===== config.mk =====
export PLATFORM = ihp-sg13g2
export DESIGN_NAME = control_subcmd_fillarea_args_flat
export DESIGN_NICKNAME = d
export VERILOG_FILES = /design/src/rtl/control_subcmd_fillarea_args_pkg.sv /design/src/rtl/control_subcmd_fillarea_args_if.sv /design/src/rtl/control_arg_shifter.sv /design/src/rtl/control_subcmd_fillarea.sv /design/src/flat_wrapper.sv
export SDC_FILE = /design/constraint.sdc
export NUM_CORES = 1
export LEC_CHECK = 0
export BUFFER_PORTS_ARGS = -buffer_cell sg13g2_buf_1
export CAP_MARGIN = 20
export CORE_AREA = 20 20 145 148
export CTS_BUF_LIST = sg13g2_buf_2
export DETAILED_ROUTE_END_ITERATION = 8
export DIE_AREA = 0 0 165 168
export PLACE_DENSITY_LB_ADDON = 0.2
export SLEW_MARGIN = 20
export SYNTH_ARGS = -nofsm -noshare
export SYNTH_HDL_FRONTEND = slang
export SYNTH_SLANG_ARGS = --single-unit

===== constraint.sdc =====
create_clock -name clk -period 2.8 [get_ports clk]
set_clock_uncertainty 0.2 [all_clocks]
set_input_delay 0.14 -clock clk [delete_from_list [all_inputs] [get_ports clk]]
set_output_delay 0.14 -clock clk [all_outputs]
set_load 0.01 [all_outputs]

===== src/rtl/control_subcmd_fillarea_args_pkg.sv =====
// rtl/control_subcmd_fillarea_args_pkg.sv - shared types, sizing helpers and defaults for the fillarea argument collector
package control_subcmd_fillarea_args_pkg;

  localparam int DEF_BYTES_PER_PIXEL = 2;
  localparam int DEF_PIXEL_WIDTH     = 64;
  localparam int DEF_PIXEL_HEIGHT    = 32;

  function automatic int num_bits(input int n);
    return (n > 1) ? $clog2(n) : 1;
  endfunction

  // Address fields can hold the panel dimension itself, so an out-of-range origin stays detectable.
  function automatic int num_column_address_bits(input int pixel_width);
    return num_bits(pixel_width + 1);
  endfunction

  function automatic int num_row_address_bits(input int pixel_height);
    return num_bits(pixel_height + 1);
  endfunction

  function automatic int arg_bytes(input int bits);
    return (bits + 7) / 8;
  endfunction

  localparam int DEF_XW = num_column_address_bits(DEF_PIXEL_WIDTH);
  localparam int DEF_YW = num_row_address_bits(DEF_PIXEL_HEIGHT);
  localparam int X_ARG_BYTES = (DEF_XW + 7) / 8;
  localparam int Y_ARG_BYTES = (DEF_YW + 7) / 8;
  localparam int DEF_TIMEOUT_CYCLES = DEF_PIXEL_WIDTH * DEF_PIXEL_HEIGHT * DEF_BYTES_PER_PIXEL + 16;

  typedef enum logic [3:0] {
    IDLE, ARG_X1, ARG_Y1, ARG_W, ARG_H, ARG_COLOR, CHECK, RUN, DRAIN, ACK, FINISH
  } fillarea_args_fsm_t;

endpackage


===== src/rtl/control_subcmd_fillarea_args_if.sv =====
// rtl/control_subcmd_fillarea_args_if.sv - level handshake between the argument collector and the fillarea writer
interface control_subcmd_fillarea_args_if
  import control_subcmd_fillarea_args_pkg::*;
#(
  parameter int XW = DEF_XW,
  parameter int YW = DEF_YW,
  parameter int CW = DEF_BYTES_PER_PIXEL * 8
) ();
  logic [XW-1:0] x1;
  logic [YW-1:0] y1;
  logic [XW-1:0] width;
  logic [YW-1:0] height;
  logic [CW-1:0] color;
  logic          sub_enable;
  logic          sub_ack;
  logic          sub_reset;
  logic          sub_done;

  modport master (
    output x1, y1, width, height, color, sub_enable, sub_ack, sub_reset,
    input  sub_done
  );

  modport slave (
    input  x1, y1, width, height, color, sub_enable, sub_ack, sub_reset,
    output sub_done
  );
endinterface


===== src/rtl/control_arg_shifter.sv =====
// rtl/control_arg_shifter.sv - N-byte MSB-first shift register with byte counter; full flags the completing byte
module control_arg_shifter
  import control_subcmd_fillarea_args_pkg::*;
#(
  parameter int N_BYTES = 1,
  parameter int OUT_W   = 8
) (
  input  logic             clk,
  input  logic             reset_n,
  input  logic             clear,
  input  logic             shift_en,
  input  logic [7:0]       data_in,
  output logic [OUT_W-1:0] value,
  output logic             full
);
  localparam int CNT_W = num_bits(N_BYTES);

  logic [CNT_W-1:0] cnt;

  assign full = shift_en && (cnt == CNT_W'(N_BYTES - 1));

  always_ff @(posedge clk or negedge reset_n) begin
    if (!reset_n)           cnt <= '0;
    else if (clear || full) cnt <= '0;
    else if (shift_en)      cnt <= cnt + 1'b1;
  end

  // Bits shifted past OUT_W fall off the top, discarding oversized argument bytes.
  generate
    if (OUT_W > 8) begin : g_wide
      always_ff @(posedge clk or negedge reset_n) begin
        if (!reset_n)      value <= '0;
        else if (shift_en) value <= {value[OUT_W-9:0], data_in};
      end
    end else begin : g_narrow
      always_ff @(posedge clk or negedge reset_n) begin
        if (!reset_n)      value <= '0;
        else if (shift_en) value <= data_in[OUT_W-1:0];
      end
    end
  endgenerate
endmodule


===== src/rtl/control_subcmd_fillarea.sv =====
// rtl/control_subcmd_fillarea.sv - fillarea argument collector: byte capture, rectangle check/clamp and writer handshake FSM
module control_subcmd_fillarea_args
  import control_subcmd_fillarea_args_pkg::*;
#(
  parameter int BYTES_PER_PIXEL = DEF_BYTES_PER_PIXEL,
  parameter int PIXEL_HEIGHT    = DEF_PIXEL_HEIGHT,
  parameter int PIXEL_WIDTH     = DEF_PIXEL_WIDTH,
  parameter int TIMEOUT_CYCLES  = PIXEL_WIDTH * PIXEL_HEIGHT * BYTES_PER_PIXEL + 16
) (
  input  logic       clk,
  input  logic       reset_n,
  input  logic       cmd_start,
  input  logic       abort,
  input  logic [7:0] data_in,
  input  logic       data_valid,
  output logic       busy,
  output logic       cmd_done,
  output logic       cmd_error,
  control_subcmd_fillarea_args_if.master wr
);
  localparam int XW      = num_column_address_bits(PIXEL_WIDTH);
  localparam int YW      = num_row_address_bits(PIXEL_HEIGHT);
  localparam int CW      = BYTES_PER_PIXEL * 8;
  localparam int X_BYTES = arg_bytes(XW);
  localparam int Y_BYTES = arg_bytes(YW);
  localparam int WD_W    = num_bits(TIMEOUT_CYCLES);
  localparam logic [XW:0] PW = (XW + 1)'(PIXEL_WIDTH);
  localparam logic [YW:0] PH = (YW + 1)'(PIXEL_HEIGHT);

  fillarea_args_fsm_t state, state_nxt;

  logic [XW-1:0] x_arg, w_arg, x1_r, width_r;
  logic [YW-1:0] y_arg, h_arg, y1_r, height_r;
  logic [CW-1:0] c_arg, color_r;
  logic          x_full, y_full, w_full, h_full, c_full;
  logic          take;
  logic [XW:0]   x_end;
  logic [YW:0]   y_end;
  logic          bad_origin, empty_area, run_phase, timeout, kill;
  logic          set_error, load_out;
  logic [WD_W-1:0] wdog;
  logic          drain_cnt, error_r, sub_reset_r;

  assign take = data_valid && !abort;

  control_arg_shifter #(.N_BYTES(X_BYTES), .OUT_W(XW)) u_x1 (
    .clk(clk), .reset_n(reset_n), .clear(state == IDLE), .shift_en(take && state == ARG_X1),
    .data_in(data_in), .value(x_arg), .full(x_full));
  control_arg_shifter #(.N_BYTES(Y_BYTES), .OUT_W(YW)) u_y1 (
    .clk(clk), .reset_n(reset_n), .clear(state == IDLE), .shift_en(take && state == ARG_Y1),
    .data_in(data_in), .value(y_arg), .full(y_full));
  control_arg_shifter #(.N_BYTES(X_BYTES), .OUT_W(XW)) u_w (
    .clk(clk), .reset_n(reset_n), .clear(state == IDLE), .shift_en(take && state == ARG_W),
    .data_in(data_in), .value(w_arg), .full(w_full));
  control_arg_shifter #(.N_BYTES(Y_BYTES), .OUT_W(YW)) u_h (
    .clk(clk), .reset_n(reset_n), .clear(state == IDLE), .shift_en(take && state == ARG_H),
    .data_in(data_in), .value(h_arg), .full(h_full));
  control_arg_shifter #(.N_BYTES(BYTES_PER_PIXEL), .OUT_W(CW)) u_color (
    .clk(clk), .reset_n(reset_n), .clear(state == IDLE), .shift_en(take && state == ARG_COLOR),
    .data_in(data_in), .value(c_arg), .full(c_full));

  // One extra bit keeps the end coordinate from wrapping before it is compared to the panel size.
  assign x_end      = {1'b0, x_arg} + {1'b0, w_arg};
  assign y_end      = {1'b0, y_arg} + {1'b0, h_arg};
  assign bad_origin = ({1'b0, x_arg} >= PW) || ({1'b0, y_arg} >= PH);
  assign empty_area = (w_arg == '0) || (h_arg == '0);
  assign run_phase  = (state == RUN) || (state == DRAIN) || (state == ACK);
  assign timeout    = (wdog == WD_W'(TIMEOUT_CYCLES - 1));
  assign kill       = run_phase && (abort || timeout);

  always_ff @(posedge clk or negedge reset_n) begin
    if (!reset_n) state <= IDLE;
    else          state <= state_nxt;
  end

  always_comb begin
    state_nxt = state;
    set_error = 1'b0;
    load_out  = 1'b0;
    case (state)
      IDLE:      if (cmd_start) state_nxt = ARG_X1;
      ARG_X1:    if (abort) state_nxt = IDLE; else if (x_full) state_nxt = ARG_Y1;
      ARG_Y1:    if (abort) state_nxt = IDLE; else if (y_full) state_nxt = ARG_W;
      ARG_W:     if (abort) state_nxt = IDLE; else if (w_full) state_nxt = ARG_H;
      ARG_H:     if (abort) state_nxt = IDLE; else if (h_full) state_nxt = ARG_COLOR;
      ARG_COLOR: if (abort) state_nxt = IDLE; else if (c_full) state_nxt = CHECK;
      CHECK: begin
        if (abort) begin
          state_nxt = IDLE;
        end else begin
          load_out = 1'b1;
          if (bad_origin) begin
            set_error = 1'b1;
            state_nxt = FINISH;
          end else if (empty_area) begin
            state_nxt = FINISH;
          end else begin
            state_nxt = RUN;
          end
        end
      end
      RUN:    if (kill) state_nxt = FINISH; else if (wr.sub_done) state_nxt = DRAIN;
      DRAIN:  if (kill) state_nxt = FINISH; else if (drain_cnt) state_nxt = ACK;
      ACK:    if (kill) state_nxt = FINISH; else if (!wr.sub_done) state_nxt = FINISH;
      FINISH: state_nxt = IDLE;
      default: state_nxt = IDLE;
    endcase
    if (kill) set_error = 1'b1;
  end

  always_ff @(posedge clk or negedge reset_n) begin
    if (!reset_n) begin
      wdog        <= '0;
      drain_cnt   <= 1'b0;
      error_r     <= 1'b0;
      sub_reset_r <= 1'b0;
      x1_r        <= '0;
      y1_r        <= '0;
      width_r     <= '0;
      height_r    <= '0;
      color_r     <= '0;
    end else begin
      wdog        <= run_phase ? wdog + 1'b1 : '0;
      drain_cnt   <= (state == DRAIN) ? ~drain_cnt : 1'b0;
      sub_reset_r <= kill;
      if (state == IDLE && cmd_start) error_r <= 1'b0;
      else if (set_error)             error_r <= 1'b1;
      if (load_out) begin
        x1_r     <= x_arg;
        y1_r     <= y_arg;
        width_r  <= (x_end > PW) ? XW'(PW - {1'b0, x_arg}) : w_arg;
        height_r <= (y_end > PH) ? YW'(PH - {1'b0, y_arg}) : h_arg;
        color_r  <= c_arg;
      end
    end
  end

  assign busy          = (state != IDLE);
  assign cmd_done      = (state == FINISH);
  assign cmd_error     = error_r;
  assign wr.sub_enable = (state == RUN) || (state == DRAIN);
  assign wr.sub_ack    = (state == ACK);
  assign wr.sub_reset  = sub_reset_r;
  assign wr.x1         = x1_r;
  assign wr.y1         = y1_r;
  assign wr.width      = width_r;
  assign wr.height     = height_r;
  assign wr.color      = color_r;
endmodule


===== src/flat_wrapper.sv =====
// flat-port wrapper written by rule: the top's interface ports become plain ports
module control_subcmd_fillarea_args_flat import control_subcmd_fillarea_args_pkg::*;
#(
  parameter int BYTES_PER_PIXEL = DEF_BYTES_PER_PIXEL,
  parameter int PIXEL_HEIGHT    = DEF_PIXEL_HEIGHT,
  parameter int PIXEL_WIDTH     = DEF_PIXEL_WIDTH,
  parameter int TIMEOUT_CYCLES  = PIXEL_WIDTH * PIXEL_HEIGHT * BYTES_PER_PIXEL + 16
)
  (clk, reset_n, cmd_start, abort, data_in, data_valid, busy, cmd_done, cmd_error, wr_x1, wr_y1, wr_width, wr_height, wr_color, wr_sub_enable, wr_sub_ack, wr_sub_reset, wr_sub_done);
  control_subcmd_fillarea_args_if wr_i ();
  input  logic clk;
  input  logic reset_n;
  input  logic cmd_start;
  input  logic abort;
  input  logic [7:0] data_in;
  input  logic data_valid;
  output logic busy;
  output logic cmd_done;
  output logic cmd_error;
  output wire logic [$bits(wr_i.x1)-1:0] wr_x1;
  output wire logic [$bits(wr_i.y1)-1:0] wr_y1;
  output wire logic [$bits(wr_i.width)-1:0] wr_width;
  output wire logic [$bits(wr_i.height)-1:0] wr_height;
  output wire logic [$bits(wr_i.color)-1:0] wr_color;
  output wire logic [$bits(wr_i.sub_enable)-1:0] wr_sub_enable;
  output wire logic [$bits(wr_i.sub_ack)-1:0] wr_sub_ack;
  output wire logic [$bits(wr_i.sub_reset)-1:0] wr_sub_reset;
  input wire logic [$bits(wr_i.sub_done)-1:0] wr_sub_done;
  assign wr_x1 = wr_i.x1;
  assign wr_y1 = wr_i.y1;
  assign wr_width = wr_i.width;
  assign wr_height = wr_i.height;
  assign wr_color = wr_i.color;
  assign wr_sub_enable = wr_i.sub_enable;
  assign wr_sub_ack = wr_i.sub_ack;
  assign wr_sub_reset = wr_i.sub_reset;
  assign wr_i.sub_done = wr_sub_done;
  control_subcmd_fillarea_args #(.BYTES_PER_PIXEL(BYTES_PER_PIXEL), .PIXEL_HEIGHT(PIXEL_HEIGHT), .PIXEL_WIDTH(PIXEL_WIDTH), .TIMEOUT_CYCLES(TIMEOUT_CYCLES)) u_core (.clk(clk), .reset_n(reset_n), .cmd_start(cmd_start), .abort(abort), .data_in(data_in), .data_valid(data_valid), .busy(busy), .cmd_done(cmd_done), .cmd_error(cmd_error), .wr(wr_i));
endmodule

==> results.yml, run 1 <==
power:
  internal_power_mw: 3.68
  p_total_mw: 5.00
  peakVddDrop_mv: 6.39
  pwr-share-seq_pct: 62.8
  power.density_mw_per_mm2: 480
  switchingPower_mw: 1.32
  leakage_nw: 374
  switching_share_pct: 26.4
  p_clk_share_pct: 8.6
  comb_power_share_pct: 28.6
global_route:
  grt-ovfl-total: 0
  grtUsageTotal_pct: 7.93
  grt_pass1_wl_um: 25500
  first_global_vias: 3932
  grt_max_degree: 17
  antenna_found_initial: 0
route:
  detail-route-antenna-nets: 0
  drc_errors: 0
  drtIter0Drc: 326
  first_pass_iters: 4
  vias: 3787
  wl_per_cell_um: 26.9
  wl_metal4_um: 379
  wl_metal3_um: 6850
  routed_wl_um: 15800
  viasPerCell: 6.46
  wl_metal2_um: 8530
worst_setup_path:
  cp_top_family: "compound AO/OA/AOI/OAI gates"
  reg2regPathDepth: 8
  crit_required_ns: 2.82
  crit_cells: 8
  worst-path-buf-inv: 1
  cp.arrival_ns: 1.88
  cp_slowest_cell: "dfrbpq_1"
  path_max_fanout: 8
  cp-end-kind: "register"
  path_cells: "a22oi_1 > o21ai_1 > nand4_1 > a221oi_1 > o21ai_1 > buf_1 > or3_1 > a22oi_1"
  cpPeakStageDelay_ns: 0.30
  path_class: "reg -> reg"
  cp-start-kind: "register"
clocking:
  clk_pin_slew_ns: 0.08
  clk_path_buf_depth: 2
  cts_resized: 0
  cts-root-buf: "buf_2"
  cts.sinks: 109
  numCtsBuffers: 17
  insertion_delay_ns: 0.35
  postCtsSetupBuffers: 0
  cts_tree: "done"
  h-tree-depth: 4
yosys:
  synth_seq_cells: 109
  synth-main-ff-cell: "dfrbpq_1"
  synth-warning-count: 1
  synthCells: 492
  synth.distinct_cells: 33
  yosysMostFrequentCell: "dfrbpq_1"
  syn_area_mm2: 0.00971
  synth_top_area_share_pct: 55.0
  avgSynthCellArea_um2: 19.7
  synthTopCellsByArea: "dfrbpq_1 (55%), mux2_1 (16%), nor2_1 (3.4%)"
  synth_seq_area_share_pct: 55.0
  synth_nets: 506
  synthTopCellsByCount: "dfrbpq_1 (109), mux2_1 (83), nor2_1 (45)"
  yosys.area.top_type: "dfrbpq_1"
placed_design:
  pre_cts_slack_ns: 0.972
  hpwl_um: 12100
  port_buffers: 61
  place_congestion: 0.487
layout:
  fillers: 746
  postLayoutCoreUtil_pct: 67.0
  final_nets: 599
  antenna_cells: 0
  area_growth_pct: 7.40
  drive_gt1_share_pct: 4.61
timing:
  period_share_pct: 66.4
  drv_slew: 0
  fmax_ghz: 0.538
  setup_tns_ns: 0
  fin_hold_ws_ns: 0.0460
  setup_violations: 0
  drv_fanout: 1
  finalWorstSetupSlack_ns: 0.941
  rsz0062_at_grt: "no"
  final-hold-violation-count: 0
  worstMarginPinSlew_ns: 0.735
  fin_crit_ns: 1.86
  slew_headroom_pct: 70.7
floorplan:
  die_w_um: 165
  start_util_pct: 62.4
  die_area_mm2: 0.0277
  tapCellCount: 0
  rows: 33
  dieHeight_um: 168
  num_io_pins: 62
  core_area_mm2: 0.0156
status:
  violations: "fanout limit"
  status: "finished with violations"
flow_run:
  drv_cap: 0
hold_path:
  hold_depth: 5
  min_path_type: "in -> reg"
-- flip-flops by register name, summed over array words and instances, names as in the netlist, 7 cells and up --
signal,cells
u_core.u_color.value,16
u_core.u_w.value,7
u_core.u_x1.value,7
u_core.wdog,13
u_core.wr.color,16
u_core.wr.width,7
u_core.wr.x1,7
-- logic make-up after synthesis --
group                  synth area share (%)
AO/OA/AOI/OAI                          5.68
XOR/XNOR                               3.59
buffers and inverters                  5.06
flip-flops                             55.0
multiplexers                           15.5
AND/OR/NAND/NOR                        15.2
-- metal layers --
| layer | GRT usage, % | vias up | share of wire [%] |
|---|---|---|---|
| Metal5 | 0 | - | 0 |
| Metal3 | 12.3 | 90 | 43 |
| Metal2 | 20.2 | 1729 | 54 |
| Metal4 | 0.0803 | 0 | 2.4 |
| Metal1 | - | 1968 | - |
-- power groups by stage --
stage	Combinational, mW	Sequential, mW	Clock [mW]
final	1.43	3.14	0.432
after global routing	1.58	3.19	0.502
after CTS	1.44	3.14	0.443
after detailed placement	1.42	3.20	0
after global placement	1.38	3.18	0
after floorplan	1.22	3.06	0
-- worst paths after layout --
check	end	slack, ns	startpoint
worst max-delay path	u_core.wr.width[2]$_DFFE_PN0P_	0.94	u_core.u_w.value[1]$_DFFE_PN0P_
worst min-delay path	u_core.state[1]$_DFFE_PN0P_	0.05	data_valid
worst max register to register	u_core.wr.width[2]$_DFFE_PN0P_	0.94	u_core.u_w.value[1]$_DFFE_PN0P_
worst min register to register	u_core.drain_cnt$_DFF_PN0_	0.08	u_core.drain_cnt$_DFF_PN0_
max in group asynchronous	u_core.u_y1.value[1]$_DFFE_PN0P_	1.71	reset_n
min in group asynchronous	u_core.wr.width[6]$_DFFE_PN0P_	0.08	reset_n
-- cell usage in the layout (no fill, tap or decap), types with 3 or more instances in the layout --
cell type      count
buf_1            105
or2_1              7
nor2_1            45
dlygate4sd3_1     11
buf_2             18
mux2_1            83
and2_1             5
nor2b_1           11
inv_1             18
nor4_1            10
nand2b_1           5
a21oi_1           19
nor4_2             3
nand2_1           25
a221oi_1           5
nand3_1           17
dfrbpq_1         109
or3_1              3
o21ai_1           21
a22oi_1            7
xor2_1            11
nor3_1            10
nand4_1           10
xnor2_1           13
and3_1             5
-- worst reg2reg max path: cells and delay by family, from the launching register on --
family                 cells  stage delay (ns)
DFF                        1             0.30
and+or+nand+nor            2             0.32
buffers and inverters      1             0.17
AOI/OAI and AO/OA          5             0.75
-- per-stage QoR --
stage,area [um^2],std cells
after CTS,10400,586
final,10400,586
after global placement,10100,555
after global routing,10400,586
after floorplan,9710,492
after detailed placement,10100,555
-- area by class of cell --
| cell class | instances | area, um^2 | area share (%) |
|---|---|---|---|
| clock inverter | 3 | 16.3 | 0.157 |
| timing repair buffer | 117 | 951 | 9.12 |
| inverter | 16 | 88.9 | 0.853 |
| sequential | 109 | 5340 | 51.2 |
| multi-input combinational | 324 | 3880 | 37.2 |
| clock buffer | 17 | 154 | 1.48 |
-- what timing repair did --
action,CTS,global route
hold buffers,11,0
endpoints found under the setup margin,0,0
hold endpoints to repair,40,0
Power figures use the tool's default switching activity.
==> run 2: changes to the inputs <==
--- a/config.mk
+++ b/config.mk
@@ -7,10 +7,10 @@
 export LEC_CHECK = 0
 export BUFFER_PORTS_ARGS = -buffer_cell sg13g2_buf_1
 export CAP_MARGIN = 20
-export CORE_AREA = 20 20 145 148
+export CORE_AREA = 20 20 156 159
 export CTS_BUF_LIST = sg13g2_buf_2
 export DETAILED_ROUTE_END_ITERATION = 8
-export DIE_AREA = 0 0 165 168
+export DIE_AREA = 0 0 176 179
 export PLACE_DENSITY_LB_ADDON = 0.2
 export SLEW_MARGIN = 20
 export SYNTH_ARGS = -nofsm -noshare
==> constraint.sdc (replaced) <==
create_clock -name clk -period 1.6 [get_ports clk]
set_clock_uncertainty 0.2 [all_clocks]
set_input_delay 0.08 -clock clk [delete_from_list [all_inputs] [get_ports clk]]
set_output_delay 0.08 -clock clk [all_outputs]
set_load 0.01 [all_outputs]
==> results.yml, run 2 (same netlist as run 1, synthesis figures left out) <==
status:
  status: "finished with violations"
  violations: "fanout limit"
floorplan:
  core_area_mm2: 0.0185
  dieHeight_um: 179
  rows: 36
  die_w_um: 176
  start_util_pct: 52.5
  die_area_mm2: 0.0315
  num_io_pins: 62
  tapCellCount: 0
hold_path:
  hold_depth: 1
  hold_start: "u_core.drain_cnt$_DFF_PN0_"
  min_path_type: "reg -> reg"
  whs_endpoint: "u_core.drain_cnt$_DFF_PN0_"
layout:
  mostFrequentLayoutCells: "buf_1 (132), dfrbpq_1 (96), mux2_1 (83)"
  finalNonFillerCells: 637
  final_nets: 650
  final_common_cell: "buf_1"
  finalInstanceArea_mm2: 0.0110
  antenna_cells: 0
  drive_gt1_share_pct: 10.7
  area_growth_pct: 13.6
worst_setup_path:
  cp-end-kind: "register"
  crit_required_ns: 1.64
  r2r_start: "u_core.u_h.value[0]$_DFFE_PN0P_"
  reg2regPathDepth: 8
  rr_endpoint: "u_core.wr.height[3]$_DFFE_PN0P_"
  r2r_setup_slack_ns: 0.04
  cp-start-kind: "register"
  path_class: "reg -> reg"
  path_max_fanout: 6
  cp.arrival_ns: 1.61
timing:
  worstMarginPinSlew_ns: 0.345
  setup_violations: 0
  fmax_ghz: 0.640
  slew_headroom_pct: 86.2
  period_share_pct: 97.6
  fin_crit_ns: 1.56
  final-hold-violation-count: 0
  setup_tns_ns: 0
  rsz0062_at_grt: "yes"
  drv_slew: 0
  drv_fanout: 1
route:
  routed_wl_um: 17100
  drtIter0Drc: 224
  drc_errors: 0
  wl_metal3_um: 7680
  first_pass_iters: 4
  detail-route-antenna-nets: 0
  viasPerCell: 6.23
  wl_metal2_um: 8780
  wl_per_cell_um: 26.8
  vias: 3967
  top_layer_used: "Metal5"
  wl_metal4_um: 588
global_route:
  first_global_vias: 4155
  grt_pass1_wl_um: 26900
  grt_max_degree: 17
  grtUsageTotal_pct: 7.52
  grt-ovfl-total: 0
  antenna_found_initial: 0
clocking:
  clk_pin_slew_ns: 0.09
  numCtsBuffers: 17
  cts.sinks: 109
  cts-root-buf: "buf_2"
  h-tree-depth: 4
  clk_path_buf_depth: 2
  insertion_delay_ns: 0.35
  cts_tree: "done"
power:
  peakVddDrop_mv: 11.3
  leakage_nw: 526
  power.density_mw_per_mm2: 830
placed_design:
  port_buffers: 61
  hpwl_um: 12900
  place_congestion: 0.499
  post-place-cells: 588
  placed_area_mm2: 0.0104
flow_run:
  drv_cap: 0
[run 2: cell count changes in the layout (fill, tap and decap cells not counted), moves of 2 or more]
cell           delta
buf_1            +27
dfrbpq_1         -13
dfrbpq_2         +13
buf_4            +10
buf_2             +8
buf_8             +3
dlygate4sd3_1     +3
nand2_1           -2
nand2_2           +2
nor3_1            -2
nor3_2            +2
[run 2: metal layers]
layer | track usage, % | vias to the layer above
Metal3 | 12.0 | 91
Metal4 | 0.236 | 5
Metal1 | - | 2066
Metal2 | 18.7 | 1805
Metal5 | 0 | -
[run 2: what timing repair did]
item                       in CTS  in global routing
pin swaps                       2                 22
hold buffers                   13                  1
hold endpoints to repair       42                  1
setup buffers                   6                  9
resized for setup               5                 20
setup endpoints to repair      11                 24
[run 2: power breakdown]
part	internal, mW	total [mW]	switching, mW
Clock	0.214	0.762	0.547
Combinational	1.52	2.86	1.34
Sequential	4.98	5.54	0.555
Total	6.71	9.15	2.44
[run 2: area by class of cell]
cell class / count / area, um^2
timing repair buffer: 168 / 1480
clock buffer: 17 / 154
sequential: 109 / 5360
multi-input combinational: 324 / 3920
clock inverter: 3 / 16.3
fill: 944 / 7460
inverter: 16 / 88.9
[run 2: worst max path at each step]
stage | slack, ns | start | end
floorplan | 0.08 | u_core.u_w.value[3]$_DFFE_PN0P_ | u_core.wr.width[1]$_DFFE_PN0P_
global placement | 0.03 | u_core.u_h.value[1]$_DFFE_PN0P_ | u_core.wr.height[3]$_DFFE_PN0P_
detailed placement | -0.03 | u_core.u_h.value[1]$_DFFE_PN0P_ | u_core.wr.height[0]$_DFFE_PN0P_
CTS | 0.006 | u_core.u_y1.value[1]$_DFFE_PN0P_ | u_core.wr.height[3]$_DFFE_PN0P_
global route | -0.06 | u_core.u_w.value[1]$_DFFE_PN0P_ | u_core.wr.width[0]$_DFFE_PN0P_
finish | 0.04 | u_core.u_h.value[0]$_DFFE_PN0P_ | u_core.wr.height[3]$_DFFE_PN0P_
[run 2: stage by stage]
| step | hold slack [ns] | power, mW | utilization [%] | setup WS [ns] |
|---|---|---|---|---|
| after global placement | 0.0458 | 8.17 | 56.4 | 0.0348 |
| after floorplan | -0.0470 | 7.49 | - | 0.0787 |
| after CTS | 0.0286 | 9.05 | 58.8 | 0.00608 |
| final | 0.0782 | 9.15 | 59.6 | 0.0382 |
| after global routing | 0.0363 | 9.64 | 59.6 | -0.0620 |
| after detailed placement | 0.0410 | 8.25 | 56.4 | -0.0294 |
[run 2: critical path: stages, from the launching register on]
cell and delay (ns):
dfrbpq_2 0.25, nand2_2 0.06, o21ai_1 0.19, nand4_1 0.16, a21o_1 0.16, nand3_1 0.05
buf_4 0.11, mux2_1 0.16, mux2_1 0.11
==> run 3: changes to the inputs <==
--- a/config.mk
+++ b/config.mk
@@ -7,10 +7,10 @@
 export LEC_CHECK = 0
 export BUFFER_PORTS_ARGS = -buffer_cell sg13g2_buf_1
 export CAP_MARGIN = 20
-export CORE_AREA = 20 20 156 159
+export CORE_AREA = 20 20 149 152
 export CTS_BUF_LIST = sg13g2_buf_2
 export DETAILED_ROUTE_END_ITERATION = 8
-export DIE_AREA = 0 0 176 179
+export DIE_AREA = 0 0 169 172
 export PLACE_DENSITY_LB_ADDON = 0.2
 export SLEW_MARGIN = 20
 export SYNTH_ARGS = -nofsm -noshare
==> constraint.sdc (replaced) <==
create_clock -name clk -period 1.5 [get_ports clk]
set_clock_uncertainty 0.2 [all_clocks]
set_input_delay 0.075 -clock clk [delete_from_list [all_inputs] [get_ports clk]]
set_output_delay 0.075 -clock clk [all_outputs]
set_load 0.01 [all_outputs]
==> results.yml, run 3 (same netlist as run 1, synthesis figures left out) <==
global_route:
  grtUsageTotal_pct: 8.49
  use_metal2_pct: 23.1
  metal3_usage_pct: 12.2
  first_global_vias: 4271
  busiest_layer: "Metal2"
  grt_pass1_wl_um: 27900
  globalRoutemetal4Util_pct: 0.0484
  grt-ovfl-total: 0
  grt_max_degree: 17
  antenna_found_initial: 0
layout:
  fillers: 759
  postLayoutCoreUtil_pct: 69.0
  drive_gt1_share_pct: 14.8
  finalNonFillerCells: 663
  finalInstanceArea_mm2: 0.0114
  final_common_cell: "buf_1"
  regArea_mm2: 0.00537
  antenna_cells: 0
  mostFrequentLayoutCells: "buf_1 (137), dfrbpq_1 (93), mux2_1 (83)"
  final_nets: 676
  multiInputGateArea_mm2: 0.00394
  area_growth_pct: 17.5
route:
  first_pass_iters: 4
  vias: 4141
  drtIter0Drc: 267
  viasPerCell: 6.25
  detail-route-antenna-nets: 0
  routed_wl_um: 18000
  drc_errors: 0
  wl_per_cell_um: 27.1
floorplan:
  dieHeight_um: 172
  tapCellCount: 0
  die_area_mm2: 0.0291
  core_area_mm2: 0.0165
  start_util_pct: 58.7
  die_w_um: 169
  rows: 34
  num_io_pins: 62
placed_design:
  post-place-cells: 614
  port_buffers: 61
  place_congestion: 0.490
  hpwl_um: 13500
  pre_cts_slack_ns: -0.107
  placed_area_mm2: 0.0107
power:
  pwr-share-seq_pct: 58.4
  peakVddDrop_mv: 15.8
  internal_power_mw: 7.33
  comb_power_share_pct: 33.5
  p_clk_share_pct: 8.1
  leakage_nw: 393
  p_total_mw: 10.0
  switching_share_pct: 27.1
  switchingPower_mw: 2.72
  power.density_mw_per_mm2: 881
clocking:
  numCtsBuffers: 17
  h-tree-depth: 4
  cts.sinks: 109
  clk_path_buf_depth: 2
  insertion_delay_ns: 0.36
  cts_tree: "done"
  cts-root-buf: "buf_2"
  clk_pin_slew_ns: 0.09
worst_setup_path:
  path_class: "reg -> reg"
  cp.arrival_ns: 1.61
  cp-end-kind: "register"
  cp-start-kind: "register"
  path_max_fanout: 5
  crit_required_ns: 1.55
timing:
  setup_tns_ns: -0.377
  drv_fanout: 1
  fin_crit_ns: 1.56
  drv_slew: 0
  slew_headroom_pct: 88.2
  final-hold-violation-count: 0
  fmax_ghz: 0.639
  rsz0062_at_grt: "yes"
  worstMarginPinSlew_ns: 0.297
  setup_violations: 14
  period_share_pct: 104
  finalWorstSetupSlack_ns: -0.0641
  fin_hold_ws_ns: 0.0663
status:
  violations: "fanout limit, setup timing"
  status: "finished with violations"
flow_run:
  drv_cap: 0
hold_path:
  min_path_type: "in -> reg"
[run 3: cell types whose count changed in the layout (fill, tap and decap cells not counted), moves of 3 or more]
cell	delta
nor2_2	+3
buf_2	+14
buf_1	+5
dfrbpq_1	-3
buf_8	+6
nor2_1	-3
dfrbpq_2	+3
[run 3: area by class of cell]
class | count | share of cell area [%]
inverter | 16 | 0.811
multi-input combinational | 324 | 34.5
clock inverter | 3 | 0.143
timing repair buffer | 194 | 16.1
sequential | 109 | 47.1
clock buffer | 17 | 1.35
[run 3: worst paths after layout]
| check | to | cells after the start | from | slack, ns |
|---|---|---|---|---|
| worst max-delay path | u_core.wr.height[2]$_DFFE_PN0P_ | 8 | u_core.u_h.value[1]$_DFFE_PN0P_ | -0.06 |
| worst min-delay path | u_core.u_color.value[7]$_DFFE_PN0P_ | 3 | data_in[7] | 0.07 |
| worst max register to register | u_core.wr.height[2]$_DFFE_PN0P_ | 8 | u_core.u_h.value[1]$_DFFE_PN0P_ | -0.06 |
| worst min register to register | u_core.drain_cnt$_DFF_PN0_ | 1 | u_core.drain_cnt$_DFF_PN0_ | 0.09 |
| max in group asynchronous | u_core.wr.x1[1]$_DFFE_PN0P_ | 4 | reset_n | 0.40 |
| min in group asynchronous | u_core.wdog[6]$_DFF_PN0_ | 2 | reset_n | 0.22 |
[run 3: power by group through the flow]
stage | Clock (mW) | Sequential, mW | Combinational (mW)
6_report | 0.811 | 5.87 | 3.37
2_1_floorplan | 0 | 5.71 | 2.29
3_5_place_dp | 0 | 5.94 | 3.03
3_3_place_gp | 0 | 5.90 | 2.94
4_1_cts | 0.827 | 5.86 | 3.23
5_1_grt | 0.927 | 5.96 | 3.66
[run 3: what timing repair did]
item	4_1_cts	5_1_grt
endpoints found under the setup margin	17	23
hold buffers	13	1
pin swaps	18	25
setup buffers	8	11
gates resized for setup	20	22
endpoints found under the hold margin	44	1
[run 3: metal layers]
layer   wire length [um]  part of all wire (%)
Metal2             10300                    57
Metal3              7240                    40
Metal4               417                   2.3
Metal5                 0                     0
[run 3: critical path, cell delays in order, from the launching register on]
cell and delay [ns]:
dfrbpq_2 0.23, xor2_1 0.10, a221oi_1 0.23, nor2_1 0.10, a21o_1 0.14, nand3_1 0.06
buf_4 0.11, mux2_1 0.16, mux2_1 0.11
